### config.mk
export PLATFORM = ihp-sg13g2
export DESIGN_NAME = rob_flat
export DESIGN_NICKNAME = d
export VERILOG_FILES = /design/src/rtl/rob_pkg.sv /design/src/rtl/rob_if.sv /design/src/rtl/rob.sv /design/src/flat_wrapper.sv
export SDC_FILE = /design/constraint.sdc
export NUM_CORES = 1
export LEC_CHECK = 0
export ABC_AREA = 1
export BUFFER_PORTS_ARGS = -buffer_cell sg13g2_buf_1
export CAP_MARGIN = 40
export CELL_PAD_IN_SITES_DETAIL_PLACEMENT = 0
export CELL_PAD_IN_SITES_GLOBAL_PLACEMENT = 1
export CORE_MARGIN = 17
export CORE_UTILIZATION = 36
export CTS_BUF_LIST = sg13g2_buf_8
export DETAILED_ROUTE_END_ITERATION = 8
export GPL_ROUTABILITY_DRIVEN = 0
export HOLD_SLACK_MARGIN = 0.08
export PLACE_DENSITY_LB_ADDON = 0.1
export SLEW_MARGIN = 30
export SYNTH_ARGS = -nofsm -noshare
export SYNTH_HDL_FRONTEND = slang
export SYNTH_SLANG_ARGS = --single-unit
export TNS_END_PERCENT = 30
### constraint.sdc
create_clock -name clock -period 1.2 [get_ports clock]
set_input_delay 0.18 -clock clock [delete_from_list [all_inputs] [get_ports clock]]
set_output_delay 0.18 -clock clock [all_outputs]
set_load 0.03 [all_outputs]
### src/rtl/rob_pkg.sv
// Shared reorder-buffer types and sizing.
// ROB_TAG_W is also the CDB tag width used by the arbiter and functional units.
package rob_pkg;

  localparam int unsigned XLEN      = 32;
  localparam int unsigned ROB_SZ    = 8;
  localparam int unsigned ROB_TAG_W = $clog2(ROB_SZ);

  typedef logic [ROB_TAG_W-1:0] rob_tag_t;
  // Index plus wrap bit, so full and empty can be told apart
  typedef logic [ROB_TAG_W:0]   rob_ptr_t;

  typedef struct packed {
    logic            valid;
    logic            complete;
    logic [4:0]      dest_reg;
    logic [XLEN-1:0] value;
  } rob_entry_t;

endpackage

### src/rtl/rob_if.sv
// Reorder-buffer bus: dispatch, CDB capture and retire signal groups.
// Optional feature macro: ROB_SQUASH_EN adds the squash input.
interface rob_if;
  import rob_pkg::*;

  logic                 dispatch_valid;
  logic [4:0]           dispatch_dest_reg;
  rob_tag_t             dispatch_tag;
  logic                 rob_full;
  logic                 rob_empty;
  logic [ROB_TAG_W:0]   rob_count;
  logic                 cdb_valid;
  rob_tag_t             cdb_tag;
  logic [XLEN-1:0]      cdb_value;
  logic                 retire_valid;
  rob_tag_t             retire_tag;
  logic [4:0]           retire_dest_reg;
  logic [XLEN-1:0]      retire_value;
`ifdef ROB_SQUASH_EN
  logic                 squash;
`endif

  // Core side: dispatch stage, CDB arbiter and commit
  modport master (
`ifdef ROB_SQUASH_EN
    output squash,
`endif
    output dispatch_valid, dispatch_dest_reg, cdb_valid, cdb_tag, cdb_value,
    input  dispatch_tag, rob_full, rob_empty, rob_count,
    input  retire_valid, retire_tag, retire_dest_reg, retire_value
  );

  // Reorder buffer side
  modport slave (
`ifdef ROB_SQUASH_EN
    input  squash,
`endif
    input  dispatch_valid, dispatch_dest_reg, cdb_valid, cdb_tag, cdb_value,
    output dispatch_tag, rob_full, rob_empty, rob_count,
    output retire_valid, retire_tag, retire_dest_reg, retire_value
  );

endinterface

### src/rtl/rob.sv
// Eight-entry reorder buffer: in-order allocate, CDB capture, in-order retire.
// Optional feature macro: ROB_SQUASH_EN (squash flushes every entry).
module rob
  import rob_pkg::*;
(
  input logic  clock,
  input logic  reset,
  rob_if.slave bus
);

  rob_entry_t entries [ROB_SZ];
  rob_ptr_t   head;
  rob_ptr_t   tail;

  rob_tag_t   head_idx;
  rob_tag_t   tail_idx;
  rob_entry_t head_entry;
  logic       full;
  logic       empty;
  logic       squash_req;
  logic       retire_fire;
  logic       dispatch_fire;
  logic       cdb_hit;

`ifdef ROB_SQUASH_EN
  assign squash_req = bus.squash;
`else
  assign squash_req = 1'b0;
`endif

  // Status and event decode; status depends on registered pointers only
  always_comb begin
    head_idx      = head[ROB_TAG_W-1:0];
    tail_idx      = tail[ROB_TAG_W-1:0];
    head_entry    = entries[head_idx];
    full          = (head_idx == tail_idx) && (head[ROB_TAG_W] != tail[ROB_TAG_W]);
    empty         = (head == tail);
    // Full is taken before this cycle's retire, so a freed head does not admit dispatch
    dispatch_fire = bus.dispatch_valid && !full;
    cdb_hit       = bus.cdb_valid && entries[bus.cdb_tag].valid;
    retire_fire   = head_entry.valid && head_entry.complete && !squash_req;

    bus.dispatch_tag = tail_idx;
    bus.rob_full     = full;
    bus.rob_empty    = empty;
    bus.rob_count    = tail - head;
  end

  // Retire port; data forced to zero when nothing retires
  always_comb begin
    bus.retire_valid    = retire_fire;
    bus.retire_tag      = '0;
    bus.retire_dest_reg = '0;
    bus.retire_value    = '0;
    if (retire_fire) begin
      bus.retire_tag      = head_idx;
      bus.retire_dest_reg = head_entry.dest_reg;
      bus.retire_value    = head_entry.value;
    end
  end

  // Entry array and pointer update; dispatch, capture and retire touch different entries
  always_ff @(posedge clock) begin
    if (reset) begin
      head <= '0;
      tail <= '0;
      for (int i = 0; i < ROB_SZ; i++) begin
        entries[i] <= '0;
      end
    end else if (squash_req) begin
      head <= '0;
      tail <= '0;
      for (int i = 0; i < ROB_SZ; i++) begin
        entries[i].valid    <= 1'b0;
        entries[i].complete <= 1'b0;
      end
    end else begin
      if (cdb_hit) begin
        entries[bus.cdb_tag].complete <= 1'b1;
        entries[bus.cdb_tag].value    <= bus.cdb_value;
      end
      // Placed after capture so a retiring head always ends invalid
      if (retire_fire) begin
        entries[head_idx].valid    <= 1'b0;
        entries[head_idx].complete <= 1'b0;
        head                       <= head + 1'b1;
      end
      if (dispatch_fire) begin
        entries[tail_idx] <= '{valid: 1'b1, complete: 1'b0,
                               dest_reg: bus.dispatch_dest_reg, value: '0};
        tail              <= tail + 1'b1;
      end
    end
  end

endmodule

### src/flat_wrapper.sv
// flat-port wrapper written by rule: the top's interface ports become plain ports
module rob_flat import rob_pkg::*;
  (clock, reset, bus_dispatch_valid, bus_dispatch_dest_reg, bus_cdb_valid, bus_cdb_tag, bus_cdb_value, bus_dispatch_tag, bus_rob_full, bus_rob_empty, bus_rob_count, bus_retire_valid, bus_retire_tag, bus_retire_dest_reg, bus_retire_value);
  rob_if bus_i ();
  input logic clock;
  input logic reset;
  input wire logic [$bits(bus_i.dispatch_valid)-1:0] bus_dispatch_valid;
  input wire logic [$bits(bus_i.dispatch_dest_reg)-1:0] bus_dispatch_dest_reg;
  input wire logic [$bits(bus_i.cdb_valid)-1:0] bus_cdb_valid;
  input wire logic [$bits(bus_i.cdb_tag)-1:0] bus_cdb_tag;
  input wire logic [$bits(bus_i.cdb_value)-1:0] bus_cdb_value;
  output wire logic [$bits(bus_i.dispatch_tag)-1:0] bus_dispatch_tag;
  output wire logic [$bits(bus_i.rob_full)-1:0] bus_rob_full;
  output wire logic [$bits(bus_i.rob_empty)-1:0] bus_rob_empty;
  output wire logic [$bits(bus_i.rob_count)-1:0] bus_rob_count;
  output wire logic [$bits(bus_i.retire_valid)-1:0] bus_retire_valid;
  output wire logic [$bits(bus_i.retire_tag)-1:0] bus_retire_tag;
  output wire logic [$bits(bus_i.retire_dest_reg)-1:0] bus_retire_dest_reg;
  output wire logic [$bits(bus_i.retire_value)-1:0] bus_retire_value;
  assign bus_i.dispatch_valid = bus_dispatch_valid;
  assign bus_i.dispatch_dest_reg = bus_dispatch_dest_reg;
  assign bus_i.cdb_valid = bus_cdb_valid;
  assign bus_i.cdb_tag = bus_cdb_tag;
  assign bus_i.cdb_value = bus_cdb_value;
  assign bus_dispatch_tag = bus_i.dispatch_tag;
  assign bus_rob_full = bus_i.rob_full;
  assign bus_rob_empty = bus_i.rob_empty;
  assign bus_rob_count = bus_i.rob_count;
  assign bus_retire_valid = bus_i.retire_valid;
  assign bus_retire_tag = bus_i.retire_tag;
  assign bus_retire_dest_reg = bus_i.retire_dest_reg;
  assign bus_retire_value = bus_i.retire_value;
  rob u_core (.clock(clock), .reset(reset), .bus(bus_i));
endmodule
Yosys cells after proc, flatten, opt, wreduce, memory -nomap -nowiden:

Memories as Yosys holds them, arrays and structs flattened. A register that Yosys moved wholly into a read port is not among the register bits.
Cells that the tools add are included.

* output and inout port bits: 50
* logic and storage cells: 42
* register bits after elaboration: 8
* memory bits (writable): 312
* input port bits: 44
* memories: 1

Memory list
* u_core.entries: depth 8, bits a word 39, read ports 2, clocked after Yosys merged registers in 1, write ports 8, line rob.sv:11 `rob_entry_t entries [ROB_SZ];`

* reduce and logical (&&, ||, !) cells: 8
* mux-type cells: 25
* add/sub/neg operators: 3
* eq/ne operators: 3

Operator list (number)
* $mux 39: 3
* $reduce_or 39->1: 3
* $mux 32: 1
* $mux 3: 6
* $mux 1: 12
* $add 4x1->4 const B: 2
* $mux 5: 1
* $eq 4x4->1: 1
* $logic_and 1x1->1: 4
* $mux 2: 2
* $sub 4x4->4: 1
* $eq 3x3->1: 1
* $logic_not 1->1: 1
* $ne 1x1->1: 1

Longest topological paths before layout:

Gate-level depths: netlist (run 1).

* depth in word-level cells: 9
* mapped depth: 15
* depth with buffers taken out: 11

Worst setup path before layout (run 1):

OpenSTA, ideal clock, no wires.

* path kind: register -> register
* start point: reg u_core.tail[1]
* end point: mem u_core.entries[6][21] in the netlist's numbering
* data required time: 1.082 ns
* cell stages (with the launch flop): 14
* clock period less this slack: 1.496 ns
* buffers on the path: 4
* data arrival time: 1.378 ns
* slack: -0.296 ns
* library setup time: 0.118 ns
* cell sequence: dfrbpq_1 buf_8 xnor2_1 nand2_2 nor3_2 nor2_2 nand3b_1 buf_8 nand2_2 inv_8 buf_16 buf_16 nand2_2 nand2_2

RTL lines
* start, declared: line rob.sv:13 `rob_ptr_t tail;`
* start signal, assigned: line rob.sv:91 `tail <= tail + 1'b1;`
* end, declared: line rob.sv:11

==> results of run 1 <==
-- per-stage QoR --
| step | instances | total power [mW] | utilization |
|---|---|---|---|
| after floorplan | 2668 | 15.3 | - |
| after global placement | 2971 | 15.7 | 0.442 |
| after detailed placement | 2971 | 15.7 | 0.442 |
| after CTS | 3041 | 22.2 | 0.471 |
| after global routing | 3048 | 22.7 | 0.475 |
| final | 3048 | 22.1 | 0.475 |
-- flip-flops by register name, summed over array words and instances (netlist names), named ones only --
signal          count
u_core.tail         4
u_core.head         4
u_core.entries    312
-- layer usage --
metal | vias up | wire (um) | part of all wire | GRT usage
Metal1 | 8966 | - | - | -
Metal2 | 7591 | 46500 | 0.54 | 0.243
Metal3 | 290 | 37700 | 0.44 | 0.158
Metal4 | 4 | 1950 | 0.023 | 0.000447
Metal5 | - | 45 | 0.00052 | 0
-- cell families after synthesis --
kind of cell              share of synthesized area
AOI/OAI and AO/OA                             0.163
other                                      0.000220
and+or+nand+nor                               0.251
xor gates and xnor gates                    0.00308
buffers and inverters                         0.103
DFF                                           0.480
-- worst min path at each step --
stage | start | slack [ps] | depth (start not counted) | to
floorplan | u_core.entries[3][32] | 270 | 2 | u_core.entries[3][32]
global placement | u_core.entries[7][33] | 280 | 2 | u_core.entries[7][33]
detailed placement | u_core.entries[7][33] | 290 | 2 | u_core.entries[7][33]
CTS | bus_dispatch_dest_reg[3] | 90 | 3 | u_core.entries[4][35]
global route | bus_dispatch_dest_reg[3] | 80 | 3 | u_core.entries[0][35]
finish | bus_dispatch_dest_reg[3] | 120 | 3 | u_core.entries[4][35]
-- placed cells by master, fill, tap and decap left out --
master,count
sg13g2_tiehi,323
sg13g2_buf_2,108
sg13g2_a21oi_2,47
sg13g2_dfrbpq_2,5
sg13g2_o21ai_1,191
sg13g2_buf_1,218
sg13g2_nor2b_2,1
sg13g2_nand2_2,31
sg13g2_nor3_1,7
sg13g2_a21o_1,74
sg13g2_nand4_1,6
sg13g2_nor2_1,119
sg13g2_xnor2_1,6
sg13g2_xor2_1,1
sg13g2_inv_1,165
sg13g2_nor3_2,3
sg13g2_nand2_1,478
sg13g2_buf_16,23
sg13g2_buf_8,210
sg13g2_a21oi_1,251
sg13g2_nand3b_1,1
sg13g2_nor2b_1,76
sg13g2_nand3_1,289
sg13g2_nor2_2,17
sg13g2_dfrbpq_1,318
sg13g2_buf_4,60
sg13g2_inv_4,7
sg13g2_inv_2,8
sg13g2_inv_8,5
-- what timing repair did --
item | 4_1_cts | 5_1_grt
resized for setup | 208 | 57
pin swaps | 15 | 16
setup buffers | 25 | 10
endpoints found under the setup margin | 365 | 367
-- worst max-delay path, stage by stage (launching register included) --
cell             delay (ps)
sg13g2_dfrbpq_2         210
sg13g2_buf_8             90
sg13g2_nand3_1          110
sg13g2_nand3_1           60
sg13g2_nand3_1          100
sg13g2_nand2_2           70
sg13g2_inv_4             70
sg13g2_buf_8            100
sg13g2_buf_8             90
sg13g2_a21oi_1           90
sg13g2_buf_2            140
-- power breakdown --
group	internal (mW)	switching, mW
combinational	0.335	0.636
sequential	14.6	0.0205
clock	3.50	2.97
total	18.5	3.63
-- layout make-up --
class / instances / area share
sequential: 323 / 0.370
timing repair buffer: 562 / 0.189
inverter: 184 / 0.0260
tie: 323 / 0.0547
clock inverter: 1 / 0.000254
clock buffer: 57 / 0.0314
multi-input combinational: 1598 / 0.329
==> results.txt, run 1 <==
worst-case clock buffer depth = 3
global-route wire length before repair = 128000 um
CP Data Arrival Time = 1460 ps
Leak Pwr = 3200 nW
effective utilization at floorplan = 0.366
filler instances = 5461
minimum period implied by the final worst setup slack = 1640 ps
Sequential cell area = 15800 um2
H-Tree Depth = 3
pins over their fanout limit = 0
vias in the first global route = 17100
top flip-flop cell by instance count after synthesis = sg13g2_dfrbpq_1
netlist area before placement = 33000 um2
net total in the final layout = 3086
DRC violation total after the first TritonRoute iteration = 886
pin count of the biggest net entering global routing = 9
hold-fix buffer count after cts = 0
part of the Yosys area used for sequential elements = 0.480
ANT nets after route = 0
Total Neg Setup Slack = -58240 ps
placed instance area = 39800 um2
depth of the worst register-to-register path = 17
placeable core area = 90200 um2
Die H = 337 um
Slew Limit Headroom = 0.882
required time worst endpoint = 1020 ps
Setup-failing EPs final = 366
aggregate global-route resource usage = 0.0983
crit share post-route = 1.37
number of maximum-capacitance constraint violations = 0
first drt pass iteration count = 5
post-synth cell types = 26
top achievable clock speed = 0.610 GHz
violated checks = setup timing
multi-input combinational cell area = 14100 um2
leading cell types by count after synthesis = 483 x sg13g2_nand2_1, 323 x sg13g2_dfrbpq_1, 298 x sg13g2_a21oi_1
Final Skew = 9.34 ps
fraction of final layout cells sized beyond drive strength 1 = 0.172
Core Rows = 79
Cells after Synth = 2346
clock tree from TritonCTS = done
Worst-Margin Slew = 296 ps
Worst IR Drop VDD = 19.1 mV
number of well-tap cells placed = 0
number of port buffers = 93
Synth-to-Final Area Change = 29.9%
ratio of routed vias to standard cells = 5.53
largest fanout of any net on the critical path = 8
horizontal extent of the die = 337 um
number of max-slew violations in the final report = 0
critical setup path kind = register to output port
least setup slack across all paths after layout = -439 ps
aggregate global routing overflow = 0
count leader, synth = sg13g2_nand2_1
Antenna Diode Count = 0
run status = finished with violations
Die Outline Area = 113000 um2
slack of the worst reg-to-reg path = -380 ps
pre-CTS worst setup slack = -576 ps
Worst-Skew Late Latency = 320 ps
number of top-level design ports = 94
total routed wirelength = 86300 um
Hold Violations, Final = 0
leading post-synthesis cells by cell area = sg13g2_dfrbpq_1 48%, sg13g2_nand2_1 11%, sg13g2_a21oi_1 8.2%
critical path endpoint category = output port
WHS = 119 ps
Power per Cell Area = 516 nW/um2
Yosys reg bits = 323
startpoint class of the critical path = register
Yosys top cell area share = 0.480
type of the worst min-delay path = input pin to register
CTS Root Cell = sg13g2_buf_8
end point of the critical path = bus_retire_value[30]
clock transition at the registers of the reported paths = 40 ps
count of warnings emitted by yosys = 1
initial antenna violation count = 0
Inserted Clock Buffers = 50
clock sink total = 323
post-synth top area cell = sg13g2_dfrbpq_1
WL/cell = 28.3 um
Syn Area/Cell = 14.1 um2
Detail Placement HPWL = 67000 um
summed area of non-filler cells in the final layout = 42800 um2
setup repair after global routing missed its margin = yes
total vias in the final route = 16900
number of design rule violations left after detail routing = 0
Power figures use the tool's default switching activity.
==> run 2: changes to the inputs <==
==> constraint.sdc (replaced) <==
create_clock -name clock -period 1.2 [get_ports clock]
set_input_delay 0.18 -clock clock [delete_from_list [all_inputs] [get_ports clock]]
set_output_delay 0.18 -clock clock [all_outputs]
set_load 0.02 [all_outputs]
==> run 2 against run 1 <==
Compared with the run above: the run still ends with setup timing unresolved; fmax increased by 1.5%; worst setup slack improved by 24 ps; sequential power about the same; worst hold slack improved by 4.2 ps; critical path type unchanged; largest power group unchanged.
==> results.txt, run 2 (synthesis results as in run 1) <==
run status = finished with violations
violated checks = setup timing
register name with the most flops = u_core.entries
ratio of routed vias to standard cells = 5.57 (+0.73%)
Leak Pwr = 3100 nW (-3.1%)
number of well-tap cells placed = 0 (unchanged)
number of design rule violations left after detail routing = 0 (unchanged)
Power per Cell Area = 488 nW/um2 (-5.4%)
crit share post-route = 1.35 (-0.0202)
ANT nets after route = 0 (unchanged)
setup repair after global routing missed its margin = yes
global-route wire length before repair = 132000 um (+3.2%)
DRC violation total after the first TritonRoute iteration = 832 (-6.1%)
required time worst endpoint = 1020 ps (about the same)
Metal4 track demand over resource in global routing = 0.00153 (+0.00108)
minimum period implied by the final worst setup slack = 1610 ps (-24.2 ps)
placeable core area = 90200 um2 (unchanged)
clock sink total = 323 (unchanged)
pin count of the biggest net entering global routing = 9 (unchanged)
summed area of non-filler cells in the final layout = 45600 um2 (+6.6%)
total routed wirelength = 88600 um (+2.7%)
Final Skew = 13.3 ps (+3.95 ps)
Metal2 Resource Use GR = 0.241 (-0.00138)
number of top-level design ports = 94 (unchanged)
startpoint of the tightest hold check path = bus_dispatch_dest_reg[4]
Die Outline Area = 113000 um2 (unchanged)
Setup-failing EPs final = 364 (-0.55%)
CTS Root Cell = sg13g2_buf_8
number of max-slew violations in the final report = 0 (unchanged)
most frequent cells in the layout = 408 x sg13g2_nand2_1, 323 x sg13g2_tiehi, 312 x sg13g2_dfrbpq_1
slack of the worst reg-to-reg path = -220 ps (+160 ps)
final core utilization = 0.506 (+0.0312)
Die H = 337 um (unchanged)
startpoint class of the critical path = register
worst hold path endpoint = u_core.entries[0][36]
initial antenna violation count = 0 (unchanged)
vias in the first global route = 17500 (+2.5%)
number of port buffers = 93 (unchanged)
least setup slack across all paths after layout = -415 ps (+24.2 ps)
Slew Limit Headroom = 0.881 (-0.00108)
worst-case clock buffer depth = 3 (unchanged)
endpoint of the worst register-to-register path = u_core.entries[1][38]
largest fanout of any net on the critical path = 8 (unchanged)
Inserted Clock Buffers = 50 (unchanged)
CP Data Arrival Time = 1430 ps (-30 ps)
Detail Placement HPWL = 67300 um (+0.43%)
horizontal extent of the die = 337 um (unchanged)
top achievable clock speed = 0.619 GHz (+1.5%)
aggregate global routing overflow = 0 (unchanged)
aggregate global-route resource usage = 0.101 (+0.00314)
most common cell after layout, fill and taps aside = sg13g2_nand2_1
first drt pass iteration count = 4 (-1)
grt Metal3 use = 0.170 (+0.0115)
Hold Violations, Final = 0 (unchanged)
Synth-to-Final Area Change = 38.4%
pre-CTS worst setup slack = -314 ps (+262 ps)
clock tree from TritonCTS = done
WL/cell = 28.8 um (+1.6%)
pins over their fanout limit = 0 (unchanged)
critical path endpoint category = output port
largest registers in the final layout = u_core.entries x312, u_core.head x4, u_core.tail x4
Most Crowded Layer GR = Metal2
effective utilization at floorplan = 0.366 (unchanged)
Worst IR Drop VDD = 15.8 mV (-17%)
flip-flop count of the largest register, all copies and words added = 312 (unchanged)
clock transition at the registers of the reported paths = 40 ps (about the same)
Worst-Skew Late Latency = 330 ps (about the same)
Worst-Margin Slew = 299 ps (+2.70 ps)
Worst Hold Depth = 3 (unchanged)
critical setup path kind = register to output port
WHS = 123 ps (+4.23 ps)
total vias in the final route = 17200 (+1.8%)
number of maximum-capacitance constraint violations = 0 (unchanged)
placed instance area = 40300 um2 (+1.3%)
Final Power = 22.3 mW (+0.85%)
depth of the worst register-to-register path = 14 (-3)
Core Rows = 79 (unchanged)
fraction of final layout cells sized beyond drive strength 1 = 0.235 (+0.0624)
type of the worst min-delay path = input pin to register
H-Tree Depth = 3 (unchanged)
Antenna Diode Count = 0 (unchanged)
net total in the final layout = 3117 (+1.0%)
[run 2: per-stage QoR]
step	TNS, ps	std cells
6_report	-59720	3081
5_1_grt	-98830	3081
4_1_cts	-62390	3071
3_5_place_dp	-76570	2977
3_3_place_gp	-73340	2976
2_1_floorplan	-35910	2668
[run 2: layer usage]
metal | part of all wire | wire [um]
Metal2 | 0.53 | 46700
Metal3 | 0.45 | 39900
Metal4 | 0.023 | 2040
Metal5 | 0 | 0
[run 2: worst max path at each step]
stage,startpoint,endpoint,slack [ps],depth (start not counted)
finish,register,bus_retire_value[11],-410,10
CTS,register,bus_retire_value[11],-460,10
global placement,bus_cdb_tag[2],u_core.entries[6][4],-310,12
floorplan,u_core.tail[1],u_core.entries[6][21],-230,13
global route,register,bus_retire_value[17],-540,11
detailed placement,bus_cdb_tag[1],u_core.entries[6][8],-310,14
[run 2: area by class of cell]
type,count,area [um2]
Clock buffer,58,1370
Timing Repair Buffer,593,10100
Fill cell,5273,44500
Inverter,184,1170
Tie cell,323,2340
Multi-Input combinational cell,1598,14800
Sequential cell,323,15800
Clock inverter,2,10.9
[run 2: power by group]
part,switching (mW),total (mW),internal (mW)
combinational,0.678,1.12,0.445
clock,2.94,6.51,3.56
sequential,0.0216,14.7,14.6
[run 2: timing repair]
item,CTS,global route
cloned,0,0
gates resized for setup,302,220
setup buffers,35,14
endpoints found under the hold margin,2,0
pin swaps,53,77
setup endpoints to repair,364,368
hold buffers,1,0
[run 2: critical path: stages, from the launching register on]
cell and delay, ps:
sg13g2_dfrbpq_2 200, sg13g2_inv_4 50, sg13g2_buf_16 80, sg13g2_nand3_1 90, sg13g2_nand3_1 60, sg13g2_nand3_1 90
sg13g2_nand2_2 80, sg13g2_inv_4 60, sg13g2_buf_16 100, sg13g2_a21oi_2 160, sg13g2_buf_8 130
==> run 3: changes to the inputs <==
Settings changed: CORE_ASPECT_RATIO set to 1.25, SETUP_SLACK_MARGIN set to 0.4.
==> run 3 against run 2 <==
Compared with the run above: the flow still finishes with violations (setup timing); sequential power is essentially flat; clock skew shrank 5.5 ps; combinational power is essentially flat; critical path depth shrank 1; design area shrank 2.0%; critical endpoint is now bus_retire_value[25].
==> results.txt, run 3 (synthesis results as in run 1) <==
run status = finished with violations
violated checks = setup timing
pins over their fanout limit = 0 (unchanged)
placeable core area = 90900 um2 (+0.84%)
effective utilization at floorplan = 0.363 (-0.00304)
flip-flop count of the largest register, all copies and words added = 312 (unchanged)
clock tree from TritonCTS = done
ANT nets after route = 0 (unchanged)
filler instances = 5429 (+3.0%)
aggregate global routing overflow = 0 (unchanged)
Leak Pwr = 3170 nW (+2.2%)
clock transition at the registers of the reported paths = 40 ps (about the same)
Core Rows = 89 (+13%)
worst-case clock buffer depth = 3 (unchanged)
Synth-to-Final Area Change = 35.7%
Power per Cell Area = 497 nW/um2 (+1.8%)
crit share post-route = 1.40 (+0.0566)
register name with the most flops = u_core.entries
minimum period implied by the final worst setup slack = 1680 ps (+67.9 ps)
Die Outline Area = 113000 um2 (+0.11%)
largest fanout of any net on the critical path = 8 (unchanged)
Slew Limit Headroom = 0.877 (-0.00369)
first drt pass iteration count = 5 (+1)
startpoint class of the critical path = register
hold-fix buffer count after cts = 0 (-1)
Die H = 372 um (+11%)
ratio of routed vias to standard cells = 5.57 (about the same)
WL/cell = 28.6 um (-0.55%)
WHS = 130 ps (+6.76 ps)
number of well-tap cells placed = 0 (unchanged)
Antenna Diode Count = 0 (unchanged)
Worst-Margin Slew = 308 ps (+9.25 ps)
type of the worst min-delay path = input pin to register
Final Skew = 7.80 ps (-5.49 ps)
critical setup path kind = register to output port
number of design rule violations left after detail routing = 0 (unchanged)
number of maximum-capacitance constraint violations = 0 (unchanged)
most frequent cells in the layout = 413 x sg13g2_nand2_1, 323 x sg13g2_tiehi, 310 x sg13g2_dfrbpq_1
most common cell after layout, fill and taps aside = sg13g2_nand2_1
clock sink total = 323 (unchanged)
Hold Violations, Final = 0 (unchanged)
least setup slack across all paths after layout = -482 ps (-67.9 ps)
Total Neg Setup Slack = -64360 ps (-4640 ps)
global-route wire length before repair = 130000 um (-1.3%)
summed area of non-filler cells in the final layout = 44700 um2 (-2.0%)
H-Tree Depth = 3 (unchanged)
total routed wirelength = 88200 um (-0.49%)
placed instance area = 40200 um2 (-0.40%)
number of top-level design ports = 94 (unchanged)
Worst IR Drop VDD = 22.2 mV (+41%)
net total in the final layout = 3121 (+0.13%)
number of port buffers = 93 (unchanged)
setup repair after global routing missed its margin = yes
Final Power = 22.2 mW (-0.21%)
Detail Placement HPWL = 67300 um (about the same)
top achievable clock speed = 0.594 GHz (-4.0%)
CP Data Arrival Time = 1500 ps (+70 ps)
Setup-failing EPs final = 359 (-1.4%)
vias in the first global route = 17200 (-1.8%)
horizontal extent of the die = 305 um (-9.5%)
critical path endpoint category = output port
total vias in the final route = 17200 (+0.13%)
pin count of the biggest net entering global routing = 9 (unchanged)
aggregate global-route resource usage = 0.100 (-0.00102)
largest registers in the final layout = u_core.entries x312, u_core.head x4, u_core.tail x4
initial antenna violation count = 0 (unchanged)
CTS Root Cell = sg13g2_buf_8
number of max-slew violations in the final report = 0 (unchanged)
Inserted Clock Buffers = 50 (unchanged)
required time worst endpoint = 1020 ps (about the same)
fraction of final layout cells sized beyond drive strength 1 = 0.227 (-0.00761)
DRC violation total after the first TritonRoute iteration = 822 (-1.2%)
Worst-Skew Late Latency = 330 ps (about the same)
==> run 3: cell types whose count changed in the layout (fill, tap and decap cells not counted), sizes merged <==
cell / previous run / this run
buf: 650 / 654
dlygate4sd3: 1 / 0
inv: 186 / 185
==> run 3: repair_timing <==
action	4_1_cts	5_1_grt
endpoints found under the setup margin	373	373
gates cloned	0	0
pin swaps	23	80
resized for setup	207	245
setup buffers	30	21
==> run 3: worst paths after layout <==
kind / depth (start not counted) / slack (ps) / end / from
min reg2reg: 2 / 300 / u_core.entries[5][36] / u_core.entries[5][36]
max reg2reg: 16 / -460 / u_core.entries[5][38] / register
max: 9 / -480 / bus_retire_value[25] / register
min: 3 / 130 / u_core.entries[0][34] / bus_dispatch_dest_reg[2]
==> run 3: layout make-up <==
cell class	instances	area [um2]	share of cell area
clock buffers	57	1340	0.0300
clock inverters	1	10.9	0.000243
inverters	184	1120	0.0250
multi-input cells	1598	14700	0.328
flip-flops and latches	323	15800	0.354
tie cells	323	2340	0.0524
repair buffers	597	9420	0.211
==> run 3: metrics by stage <==
stage | instances | setup WS [ps] | utilization
4_1_cts | 3062 | -549 | 0.472
3_5_place_dp | 2974 | -544 | 0.442
2_1_floorplan | 2668 | -234 | -
3_3_place_gp | 2971 | -517 | 0.442
5_1_grt | 3083 | -643 | 0.492
6_report | 3083 | -482 | 0.492
==> run 3: critical path, stage by stage (launching register included) <==
cell,delay (ps)
sg13g2_dfrbpq_2,260
sg13g2_inv_4,70
sg13g2_buf_2,110
sg13g2_buf_8,100
sg13g2_buf_4,90
sg13g2_buf_1,80
sg13g2_o21ai_1,160
sg13g2_a21o_1,150
sg13g2_a21oi_1,60
sg13g2_buf_2,100
==> run 3: power breakdown <==
part	switching, mW	total, mW	internal (mW)
Combinational	0.679	1.13	0.454
Sequential	0.0221	14.7	14.6
Clock	2.95	6.45	3.50
Total	3.65	22.2	18.6
==> run 3: metal layers <==
| metal | vias up | wire length (um) | GRT usage |
|---|---|---|---|
| Metal4 | 2 | 2120 | 0.00222 |
| Metal2 | 7789 | 48700 | 0.254 |
| Metal1 | 9066 | - | - |
| Metal3 | 323 | 37400 | 0.156 |
| Metal5 | - | 3 | 0 |
